[config.mk]
export PLATFORM = asap7
export DESIGN_NAME = mem_access_unit
export DESIGN_NICKNAME = d
export VERILOG_FILES = /design/src/rtl/mem_access_pkg.sv /design/src/rtl/mem_access_unit_load_formatter.sv /design/src/rtl/mem_access_unit.sv
export SDC_FILE = /design/constraint.sdc
export NUM_CORES = 1
export LEC_CHECK = 0
export BUFFER_PORTS_ARGS = -buffer_cell BUFx2_ASAP7_75t_R
export CAP_MARGIN = 0
export CORE_MARGIN = 1
export CORE_UTILIZATION = 35
export CORNER = BC
export CTS_BUF_LIST = BUFx8_ASAP7_75t_R
export DETAILED_ROUTE_END_ITERATION = 7
export PLACE_DENSITY = 0.62
export SLEW_MARGIN = 5
export SYNTH_ARGS = -nofsm -noshare
export SYNTH_HDL_FRONTEND = slang
export SYNTH_SLANG_ARGS = --single-unit
[constraint.sdc]
# times in ps, capacitances in fF
create_clock -name clk -period 510 [get_ports clk]
set_input_delay 76.5 -clock clk [delete_from_list [all_inputs] [get_ports clk]]
set_output_delay 76.5 -clock clk [all_outputs]
set_load 0.5 [all_outputs]
[src/rtl/mem_access_pkg.sv]
// Shared types and funct3 encodings for the memory-stage access controller.
package mem_access_pkg;

    typedef enum logic [1:0] {
        IDLE,
        REQ,
        WAIT,
        DONE
    } mem_state_t;

    localparam logic [2:0] F3_LB  = 3'b000;
    localparam logic [2:0] F3_LH  = 3'b001;
    localparam logic [2:0] F3_LW  = 3'b010;
    localparam logic [2:0] F3_LBU = 3'b100;
    localparam logic [2:0] F3_LHU = 3'b101;
    localparam logic [2:0] F3_SB  = 3'b000;
    localparam logic [2:0] F3_SH  = 3'b001;
    localparam logic [2:0] F3_SW  = 3'b010;

endpackage

[src/rtl/mem_access_unit_load_formatter.sv]
// Combinational load formatter: selects the byte/halfword lane and extends it.
module load_formatter
    import mem_access_pkg::*;
(
    input  logic [31:0] rdata,
    input  logic [2:0]  funct3,
    input  logic [1:0]  offset,
    output logic [31:0] data
);

    logic [7:0]  b_sel;
    logic [15:0] h_sel;

    always_comb begin
        case (offset)
            2'd0:    b_sel = rdata[7:0];
            2'd1:    b_sel = rdata[15:8];
            2'd2:    b_sel = rdata[23:16];
            default: b_sel = rdata[31:24];
        endcase
        h_sel = offset[1] ? rdata[31:16] : rdata[15:0];
    end

    always_comb begin
        case (funct3)
            F3_LB:   data = {{24{b_sel[7]}}, b_sel};
            F3_LH:   data = {{16{h_sel[15]}}, h_sel};
            F3_LW:   data = rdata;
            F3_LBU:  data = {24'd0, b_sel};
            F3_LHU:  data = {16'd0, h_sel};
            default: data = '0;
        endcase
    end

endmodule

[src/rtl/mem_access_unit.sv]
// Memory-stage access controller driving a valid/grant data-memory port.
// Optional misaligned-access trap enabled by defining MEM_MISALIGN_TRAP_EN.
module mem_access_unit
    import mem_access_pkg::*;
#(
    parameter int unsigned ADDR_W = 32,
    parameter int unsigned DATA_W = 32
) (
    input  logic              clk,
    input  logic              rst,
    input  logic              invalid_in,
    input  logic              memtoreg_in,
    input  logic [3:0]        memwrite_in,
    input  logic [ADDR_W-1:0] ALUout_in,
    input  logic [DATA_W-1:0] rdata2_in,
    input  logic [31:0]       inst_data_in,
    output logic              stall_out,
    output logic [DATA_W-1:0] load_data_out,
    output logic              load_valid_out,
    output logic              dmem_req_out,
    output logic [3:0]        dmem_we_out,
    output logic [ADDR_W-1:0] dmem_addr_out,
    output logic [DATA_W-1:0] dmem_wdata_out,
    input  logic              dmem_gnt_in,
    input  logic              dmem_rvalid_in,
    input  logic [DATA_W-1:0] dmem_rdata_in
`ifdef MEM_MISALIGN_TRAP_EN
    ,
    output logic              misaligned_out
`endif
);

    mem_state_t        state_q, state_d;
    logic [ADDR_W-1:0] addr_q, addr_d;
    logic [3:0]        we_q, we_d;
    logic [DATA_W-1:0] wdata_q, wdata_d;
    logic [2:0]        f3_q, f3_d;
    logic [1:0]        off_q, off_d;
    logic              load_q, load_d;
    logic [DATA_W-1:0] ldata_q, ldata_d;
    logic              mis_q, mis_d;

    logic [2:0]        f3_in;
    logic              is_store;
    logic              pending;
    logic              trap;
    logic [DATA_W-1:0] store_data;
    logic [DATA_W-1:0] fmt_data;
    logic              unused_inst;

    assign f3_in       = inst_data_in[14:12];
    assign unused_inst = ^{inst_data_in[31:15], inst_data_in[11:0]};
    assign is_store    = |memwrite_in;
    assign pending     = !invalid_in && (memtoreg_in || is_store);

    always_comb begin
        case (f3_in)
            F3_SB:   store_data = {4{rdata2_in[7:0]}};
            F3_SH:   store_data = {2{rdata2_in[15:0]}};
            default: store_data = rdata2_in;
        endcase
    end

`ifdef MEM_MISALIGN_TRAP_EN
    always_comb begin
        if (is_store) begin
            trap = ((f3_in == F3_SH) && ALUout_in[0]) ||
                   ((f3_in == F3_SW) && (ALUout_in[1:0] != 2'b00));
        end else begin
            trap = (((f3_in == F3_LH) || (f3_in == F3_LHU)) && ALUout_in[0]) ||
                   ((f3_in == F3_LW) && (ALUout_in[1:0] != 2'b00));
        end
    end
    assign misaligned_out = (state_q == DONE) && mis_q;
`else
    assign trap = 1'b0;
`endif

    load_formatter u_fmt (
        .rdata  (dmem_rdata_in),
        .funct3 (f3_q),
        .offset (off_q),
        .data   (fmt_data)
    );

    always_comb begin
        state_d        = state_q;
        addr_d         = addr_q;
        we_d           = we_q;
        wdata_d        = wdata_q;
        f3_d           = f3_q;
        off_d          = off_q;
        load_d         = load_q;
        ldata_d        = ldata_q;
        mis_d          = mis_q;
        stall_out      = 1'b0;
        dmem_req_out   = 1'b0;
        load_valid_out = 1'b0;
        case (state_q)
            IDLE: begin
                if (pending) begin
                    stall_out = 1'b1;
                    addr_d    = {ALUout_in[ADDR_W-1:2], 2'b00};
                    we_d      = memwrite_in;
                    wdata_d   = store_data;
                    f3_d      = f3_in;
                    off_d     = ALUout_in[1:0];
                    load_d    = !is_store;
                    mis_d     = trap;
                    state_d   = trap ? DONE : REQ;
                end
            end
            REQ: begin
                stall_out    = 1'b1;
                dmem_req_out = 1'b1;
                if (dmem_gnt_in) begin
                    state_d = load_q ? WAIT : DONE;
                end
            end
            WAIT: begin
                stall_out = 1'b1;
                if (dmem_rvalid_in) begin
                    ldata_d = fmt_data;
                    state_d = DONE;
                end
            end
            DONE: begin
                // Pipeline advances this cycle; IDLE then sees the next EX/MEM contents.
                load_valid_out = load_q && !mis_q;
                state_d        = IDLE;
            end
            default: state_d = IDLE;
        endcase
    end

    always_ff @(posedge clk) begin
        if (rst) begin
            state_q <= IDLE;
            addr_q  <= '0;
            we_q    <= '0;
            wdata_q <= '0;
            f3_q    <= '0;
            off_q   <= '0;
            load_q  <= 1'b0;
            ldata_q <= '0;
            mis_q   <= 1'b0;
        end else begin
            state_q <= state_d;
            addr_q  <= addr_d;
            we_q    <= we_d;
            wdata_q <= wdata_d;
            f3_q    <= f3_d;
            off_q   <= off_d;
            load_q  <= load_d;
            ldata_q <= ldata_d;
            mis_q   <= mis_d;
        end
    end

    assign load_data_out  = ldata_q;
    assign dmem_we_out    = we_q;
    assign dmem_addr_out  = addr_q;
    assign dmem_wdata_out = wdata_q;

endmodule
==> results of run 1 <==
-- cell families (layout without fill, tap and decap cells) --
| logic type | Yosys count | in the layout | share of synthesized area |
|---|---|---|---|
| AOI/OAI and AO/OA | 210 | 210 | 0.311 |
| and+or+nand+nor | 167 | 167 | 0.184 |
| DFF | 106 | 106 | 0.381 |
| buffers and inverters | 179 | 354 | 0.124 |
| other | 1 | 2 | 0.000539 |
-- synthesized netlist by cell type (all sizes together) --
library cell,count,share of area
NAND2,50,0.054
AND3,8,0.0088
DFFHQN,106,0.38
BUF,53,0.056
OA211,92,0.13
AO221,23,0.041
OR3,13,0.014
OR2,46,0.050
AO21,25,0.027
AOI211,8,0.017
AND2,27,0.029
OR5,1,0.0014
AO32,3,0.0043
AO211,2,0.0057
OR4,10,0.013
NAND3,1,0.0020
TIELO,1,0.00054
OA21,49,0.062
OA31,8,0.022
INV,126,0.068
NOR3,1,0.0020
NOR2,10,0.011
-- worst reg2reg max path, delay by kind of cell, from the launching register on --
family | cells | stage delay [ps]
and+or+nand+nor | 2 | 107
AOI/OAI and AO/OA | 2 | 98
DFF | 1 | 58
-- worst min-delay path by stage --
stage / from / end / slack (ps) / depth (start not counted)
detailed placement: dmem_wdata_out[8] / dmem_wdata_out[8] / 40 / 1
global route: dmem_wdata_out[14] / dmem_wdata_out[14] / 43 / 1
CTS: dmem_wdata_out[14] / dmem_wdata_out[14] / 41 / 1
finish: dmem_wdata_out[14] / dmem_wdata_out[14] / 40 / 1
floorplan: dmem_wdata_out[10] / dmem_wdata_out[10] / 39 / 1
global placement: dmem_wdata_out[14] / dmem_wdata_out[14] / 40 / 1
-- per-layer routing --
metal | vias to the layer above | GRT usage | wire, um
M3 | 392 | 0.146 | 886
M4 | 130 | 0.0444 | 239
M6 | 0 | 0 | 0
M2 | 3306 | 0.174 | 751
M5 | 0 | 0.0358 | 132
M7 | - | 0 | 0
M1 | 2570 | - | -
-- power by group --
group          total [mW]  internal [mW]  switching [mW]
clock network       0.218         0.0917           0.127
registers           0.364          0.350          0.0140
logic               0.195          0.106          0.0886
-- cell type report --
cell class,count,area [um2],share of cell area
Clock buffer,9,1.57,0.0161
Clock inverter,7,0.744,0.00759
Inverter,126,5.54,0.0566
Multi-Input combinational cell,377,40.2,0.410
Sequential cell,106,30.9,0.316
Tap cell,112,3.27,0.0334
Tie cell,2,0.0875,0.000893
Timing Repair Buffer,212,15.6,0.159
-- flip-flops by register name, summed over array words and instances (netlist names) --
register,cells
dmem_we_out,4
dmem_addr_out,30
off_q,2
load_q,1
load_data_out,32
state_q,2
dmem_wdata_out,32
f3_q,3
-- metrics by stage --
step	worst slack [ps]	std cells	utilization	hold WS, ps
final	228	951	0.427	40.5
after detailed placement	190	935	0.417	40.0
after floorplan	287	664	-	39.0
after CTS	232	951	0.427	40.8
after global routing	225	951	0.427	42.6
after global placement	188	935	0.417	40.3
==> run summary, run 1 <==
Number of standard cells after synthesis: 663
Number of design-rule violations left by the first detailed-router iteration: 229
Commonest cells after routing, fill and taps aside: BUFx2, INVx1, DFFHQNx1
Start-to-end type of the worst setup path: in2reg
Number of buffers created by CTS: 9
Number of fill cells in the layout: 1273
Post-Place Cell Area: 95.6 um2
Initial Utilization: 0.354
Hold bufs inserted after CTS: 0
Accumulated negative setup slack: 0 ps
H-tree Lvls: 3
Power per standard cell area: 7930 nW/um2
Share of post-route cells with drive strength above 1: 0.542
Via density per instance: 6.73
Post-DRT Antenna Nets: 0
Row count: 56
Worst reg2reg path endpoint: dmem_wdata_out[14]
Yosys warning count: 1
Sequential-to-total area share from yosys stat: 0.381
Highest Clock Rate: 3.55 GHz
Result of the run: finished clean
Via count of the first global-routing pass: 6060
Die span in y: 17.2 um
Die W: 17.2 um
Number of remaining DRC errors: 0
Reg-to-reg slack, setup: 234 ps
Total die area: 297 um2
Number of hold-slack violations in the final timing report: 0
CTS Root Cell: BUFx8
First-pass iteration count of the detailed router: 4
Final Wtd Congestion: 0.560
Pin slew with the least headroom to its limit: 204 ps
Portion of the clock cycle consumed by the worst path in the final layout: 0.553
Worst min path class: reg2reg
Critical path origin: memwrite_in[3]
Worst Reg-to-Reg Cells: 4
Post-DP HPWL: 1480 um
Setup repair after global routing missed its margin: no
Cell breakdown of the critical path: BUFx2 -> OR5x1 -> AND3x2 -> OA211x2 -> AOI211x1
Antenna Cells: 0
Total core area: 229 um2
Critical path capture point type: register
Reported max-cap violation count: 0
Maximum number of pins on one net before global-route repair: 78
Setup violators final: 0
Buffers added on ports: 209
# clock sinks: 106
Post-route clock skew: 3.32 ps
CP Depth: 5
Area growth from synthesis to layout: 20.6%
Wire length of the first global-routing pass: 3100 um
Cell with the biggest individual delay on the critical path: AND3x2
Final std cell area, no fill: 97.9 um2
Launching point of the worst reg2reg path: state_q[1]
Crit path launch type: input port
Number of gates given a new drive strength after cts: 0
Clock tree from TritonCTS: done
Total Routing Usage GR: 0.0810
Aggregate global routing overflow: 0
Number of library cell types mapped by synthesis: 27
Max Transition Viols Final: 0
#FFs+latches synth: 106
Worst path required time: 539 ps
Post-CTS clock slew at the launch and capture registers of the worst setup and hold paths: 15 ps
Most frequent standard cell in the layout excluding fill and tap cells: BUFx2
Final critical delay including setup and external delays: 282 ps
Maximum single-stage delay on the critical path: 81 ps
Insertion delay of the later-clocked pin in the worst-skew pair: 44 ps
Critical Path Fanout Max: 77
Post-synthesis average cell area: 0.123 um2
Peak ir drop on the vdd network: 3.02 mV
Clock Path Buffers: 2
Number of top-level design ports: 241
Capture point of the worst path: dmem_wdata_out[14]
Post-CTS Setup Inserts: 0
Standby leakage power: 62.0 nW
Overall power consumption: 777 uW
Routed len/inst: 2.11 um
Final routed wirelength across all metal layers: 2010 um
Buffer and inverter count on the worst path: 1
Number of nets in the layout: 972
Vias: 6398
Relative max-transition margin: 0.363
Data arrival time of the critical path: 311 ps
Category of cells accounting for the largest share of critical-path delay: simple AND/OR/NAND/NOR gates
Cell area after technology mapping: 81.2 um2
Power figures use the tool's default switching activity.
==> run 2, diff against run 1 <==
==> constraint.sdc (replaced) <==
# times in ps, capacitances in fF
create_clock -name clk -period 270 [get_ports clk]
set_input_delay 40.5 -clock clk [delete_from_list [all_inputs] [get_ports clk]]
set_output_delay 40.5 -clock clk [all_outputs]
set_load 0.5 [all_outputs]
==> run summary, run 2 (synthesis gave the netlist of run 1 again) <==
Setup violators final: 0
Setup repair after global routing missed its margin: no
Final instance count without filler cells: 963
Standby leakage power: 63.0 nW
Worst min path class: in2reg
Worst path required time: 311 ps
CTS Root Cell: BUFx8
Start-to-end type of the worst setup path: reg2reg
Number of design-rule violations left by the first detailed-router iteration: 184
Number of remaining DRC errors: 0
Aggregate global routing overflow: 0
Maximum number of pins on one net before global-route repair: 41
Worst Reg-to-Reg Cells: 5
Share of post-route cells with drive strength above 1: 0.549
Most frequent standard cell in the layout excluding fill and tap cells: BUFx2
Die span in y: 17.2 um
Post-DP HPWL: 1520 um
Antenna Cells: 0
Routed len/inst: 2.10 um
Vias: 6468
Final Wtd Congestion: 0.568
Category of cells accounting for the largest share of critical-path delay: simple AND/OR/NAND/NOR gates
Data arrival time of the critical path: 259 ps
Commonest cells after routing, fill and taps aside: BUFx2, INVx1, DFFHQNx1
Hold bufs inserted after CTS: 0
Reported max-cap violation count: 0
Critical Path Fanout Max: 32
Post-CTS clock slew at the launch and capture registers of the worst setup and hold paths: 17 ps
Number of buffers created by CTS: 9
Number of gates given a new drive strength after cts: 0
Clock tree from TritonCTS: done
Via density per instance: 6.72
Crit path launch type: register
Insertion delay of the later-clocked pin in the worst-skew pair: 43 ps
Die W: 17.2 um
Instance count after placement with tap cells included: 947
Peak ir drop on the vdd network: 3.84 mV
Post-DRT Antenna Nets: 0
Final critical delay including setup and external delays: 217 ps
Power per standard cell area: 14900 nW/um2
Relative max-transition margin: 0.673
Post-CTS Setup Inserts: 0
Maximum single-stage delay on the critical path: 57 ps
Buffer and inverter count on the worst path: 1
Final routed wirelength across all metal layers: 2020 um
Wire length of the first global-routing pass: 3090 um
First-pass iteration count of the detailed router: 4
Initial Utilization: 0.354
Buffers added on ports: 209
# clock sinks: 106
H-tree Lvls: 3
CP Depth: 5
Hold Path Stages: 4
Number of hold-slack violations in the final timing report: 0
Number of top-level design ports: 241
Clock Path Buffers: 2
Cell breakdown of the critical path: AND2x2 -> AND3x2 -> BUFx3 -> NAND2x1 -> OA211x2
Post-route clock skew: 2.60 ps
Total Routing Usage GR: 0.0807
Cell with the biggest individual delay on the critical path: DFFHQNx1
Area growth from synthesis to layout: 22.4%
Total die area: 297 um2
Number of nets in the layout: 984
Result of the run: finished clean
Row count: 56
Number of fill cells in the layout: 1232
Pin slew with the least headroom to its limit: 105 ps
Total core area: 229 um2
Critical path capture point type: register
Highest Clock Rate: 4.61 GHz
Max Transition Viols Final: 0
Accumulated negative setup slack: 0 ps
Via count of the first global-routing pass: 6118
Portion of the clock cycle consumed by the worst path in the final layout: 0.804
run 2: cell count changes in the layout (fill, tap and decap cells not counted), sizes merged:
cell,delta
INV,-3
BUF,+13
CKINVDC,+2
run 2: cell type report:
class	count	area [um2]	share of cell area
multi-input combinational	377	40.2	0.404
sequential	106	30.9	0.311
timing repair buffer	224	16.7	0.168
inverter	126	5.54	0.0557
tap	112	3.27	0.0329
clock buffer	10	1.75	0.0176
clock inverter	6	1.01	0.0101
tie	2	0.0875	0.000880
run 2: path summary, 6_finish.rpt:
path                           from            endpoint  slack [ps]
hold reg to reg   dmem_wdata_out[9]   dmem_wdata_out[9]          41
hold / removal        rdata2_in[31]  dmem_wdata_out[31]          19
setup / recovery         state_q[0]   dmem_wdata_out[2]          53
setup reg to reg         state_q[0]   dmem_wdata_out[2]          53
run 2: layer usage:
layer	up-vias	GRT usage	wire length, um
M4	130	0.0396	220
M5	0	0.0360	134
M3	400	0.146	867
M6	0	0	0
M2	3344	0.178	798
M7	-	0	0
M1	2594	-	-
run 2: worst min-delay path, cell delays in order:
cell and delay, ps:
BUFx2 11, NOR2x1 6, OR4x1 12, NAND2x1 6
run 2: stage by stage:
stage	hold WS [ps]	worst slack, ps	power [mW]	instance area (um2)	util
detailed placement	40.1	36.8	1.08	96.7	0.421
global route	17.5	44.9	1.52	99.4	0.433
global placement	40.3	38.3	1.08	96.7	0.421
CTS	17.7	56.8	1.49	99.4	0.433
floorplan	39.0	88.0	0.976	81.3	-
finish	19.0	53.0	1.48	99.4	0.433
run 2: report_power, final:
group,leakage (nW),internal [mW],switching (mW)
logic,43.8,0.202,0.172
registers,17.2,0.661,0.0236
clock network,1.98,0.185,0.233
total,63.0,1.05,0.429
==> run 3, diff against run 2 <==
==> constraint.sdc (replaced) <==
# times in ps, capacitances in fF
create_clock -name clk -period 230 [get_ports clk]
set_input_delay 34.5 -clock clk [delete_from_list [all_inputs] [get_ports clk]]
set_output_delay 34.5 -clock clk [all_outputs]
set_load 0.5 [all_outputs]
==> run summary, run 3 (synthesis gave the netlist of run 1 again) <==
Result of the run: finished clean
Initial Utilization: 0.354
Die W: 17.2 um
Storage cell area: 30.9 um2
Post-CTS Setup Inserts: 0
H-tree Lvls: 3
Row count: 56
Accumulated negative setup slack: 0 ps
Post-route clock skew: 2.44 ps
Area growth from synthesis to layout: 23.0%
Setup repair after global routing missed its margin: no
Routed len/inst: 2.08 um
Via density per instance: 6.66
Number of design-rule violations left by the first detailed-router iteration: 144
Data arrival time of the critical path: 236 ps
Final instance count without filler cells: 969
Hold bufs inserted after CTS: 0
Max Transition Viols Final: 0
Cell breakdown of the critical path: AND2x2 -> AND3x2 -> BUFx3 -> NAND2x1 -> OA211x2
Reg-to-reg slack, setup: 35 ps
Critical Path Fanout Max: 18
Pin slew with the least headroom to its limit: 72.3 ps
Category of cells accounting for the largest share of critical-path delay: simple AND/OR/NAND/NOR gates
Via count of the first global-routing pass: 6149
Setup violators final: 0
Maximum single-stage delay on the critical path: 57 ps
Number of nets in the layout: 990
Number of top-level design ports: 241
Number of buffers created by CTS: 9
# clock sinks: 106
Relative max-transition margin: 0.774
Post-DRT Antenna Nets: 0
Buffer and inverter count on the worst path: 1
Maximum number of pins on one net before global-route repair: 39
Number of gates given a new drive strength after cts: 0
Worst path required time: 271 ps
Number of hold-slack violations in the final timing report: 0
Clock tree from TritonCTS: done
Vias: 6458
Start-to-end type of the worst setup path: reg2reg
Wire length of the first global-routing pass: 3100 um
CTS Root Cell: BUFx8
Post-DP HPWL: 1540 um
Peak ir drop on the vdd network: 4.53 mV
Reported max-cap violation count: 0
Commonest cells after routing, fill and taps aside: BUFx2, INVx1, DFFHQNx1
Critical path capture point type: register
Total Routing Usage GR: 0.0817
Total die area: 297 um2
Post-Place Cell Area: 97.3 um2
Hold Path Stages: 4
Power per standard cell area: 17200 nW/um2
Aggregate global routing overflow: 0
Instance count after placement with tap cells included: 953
Final routed wirelength across all metal layers: 2020 um
Final std cell area, no fill: 99.9 um2
Portion of the clock cycle consumed by the worst path in the final layout: 0.848
Multi-input logic area: 40.2 um2
Die span in y: 17.2 um
Most frequent standard cell in the layout excluding fill and tap cells: BUFx2
Final critical delay including setup and external delays: 195 ps
Clock Path Buffers: 2
Antenna Cells: 0
Worst reg2reg path endpoint: dmem_wdata_out[1]
Buffers added on ports: 209
First-pass iteration count of the detailed router: 4
Number of fill cells in the layout: 1256
Post-CTS clock slew at the launch and capture registers of the worst setup and hold paths: 16 ps
Worst Reg-to-Reg Cells: 5
Cell with the biggest individual delay on the critical path: DFFHQNx1
Standby leakage power: 63.6 nW
Crit path launch type: register
Launching point of the worst reg2reg path: state_q[0]
Total core area: 229 um2
Worst min path class: in2reg
Startpoint of the lowest-slack hold path: rdata2_in[31]
Hold path endpoint: dmem_wdata_out[31]
Highest Clock Rate: 5.13 GHz
Critical path origin: state_q[0]
Number of remaining DRC errors: 0
Overall power consumption: 1.71 mW
Share of post-route cells with drive strength above 1: 0.551
Final Wtd Congestion: 0.571
Insertion delay of the later-clocked pin in the worst-skew pair: 42 ps
-- run 3: cell types whose count changed in the layout (fill, tap and decap cells not counted) --
cell,previous run,this run
INVx2,3,2
INVx4,1,2
BUFx8,10,9
INVx6,1,0
BUFx6f,2,4
INVx1,124,125
INVx5,0,1
BUFx3,13,17
-- run 3: through the flow --
stage / hold slack [ps] / util / setup WS [ps]
floorplan: 39.0 / - / 50.4
global placement: 40.4 / 0.424 / 24.0
detailed placement: 40.1 / 0.424 / 22.7
CTS: 12.3 / 0.436 / 33.8
global route: 11.5 / 0.436 / 28.3
finish: 13.7 / 0.436 / 35.0
-- run 3: final cells by class --
class,count,share of cell area
multi-input combinational,377,0.402
sequential,106,0.309
timing repair buffer,230,0.173
inverter,126,0.0554
tap,112,0.0327
clock buffer,9,0.0158
clock inverter,7,0.0107
tie,2,0.000875
-- run 3: where the power goes --
group / switching [mW] / internal, mW
Sequential: 0.0266 / 0.776
Clock: 0.268 / 0.199
Combinational: 0.204 / 0.240
Total: 0.498 / 1.22
-- run 3: routing by layer --
layer	track usage	vias to the layer above	routed length (um)
M1	-	2606	-
M2	0.175	3344	775
M3	0.151	378	890
M4	0.0403	130	220
M5	0.0371	0	129
M6	0	0	0
M7	0	-	0
-- run 3: how the worst max path moves through the flow --
stage,to,slack (ps),depth (start not counted)
global route,stall_out,28,5
global placement,dmem_wdata_out[26],24,6
floorplan,load_data_out[7],50,5
detailed placement,dmem_wdata_out[28],23,6
CTS,stall_out,34,5
finish,dmem_wdata_out[1],35,5
-- run 3: worst reg2reg max path, stage by stage (launching register included) --
cell and delay [ps]:
DFFHQNx1 57, AND2x2 26, AND3x2 41, BUFx3 37, NAND2x1 8, OA211x2 25
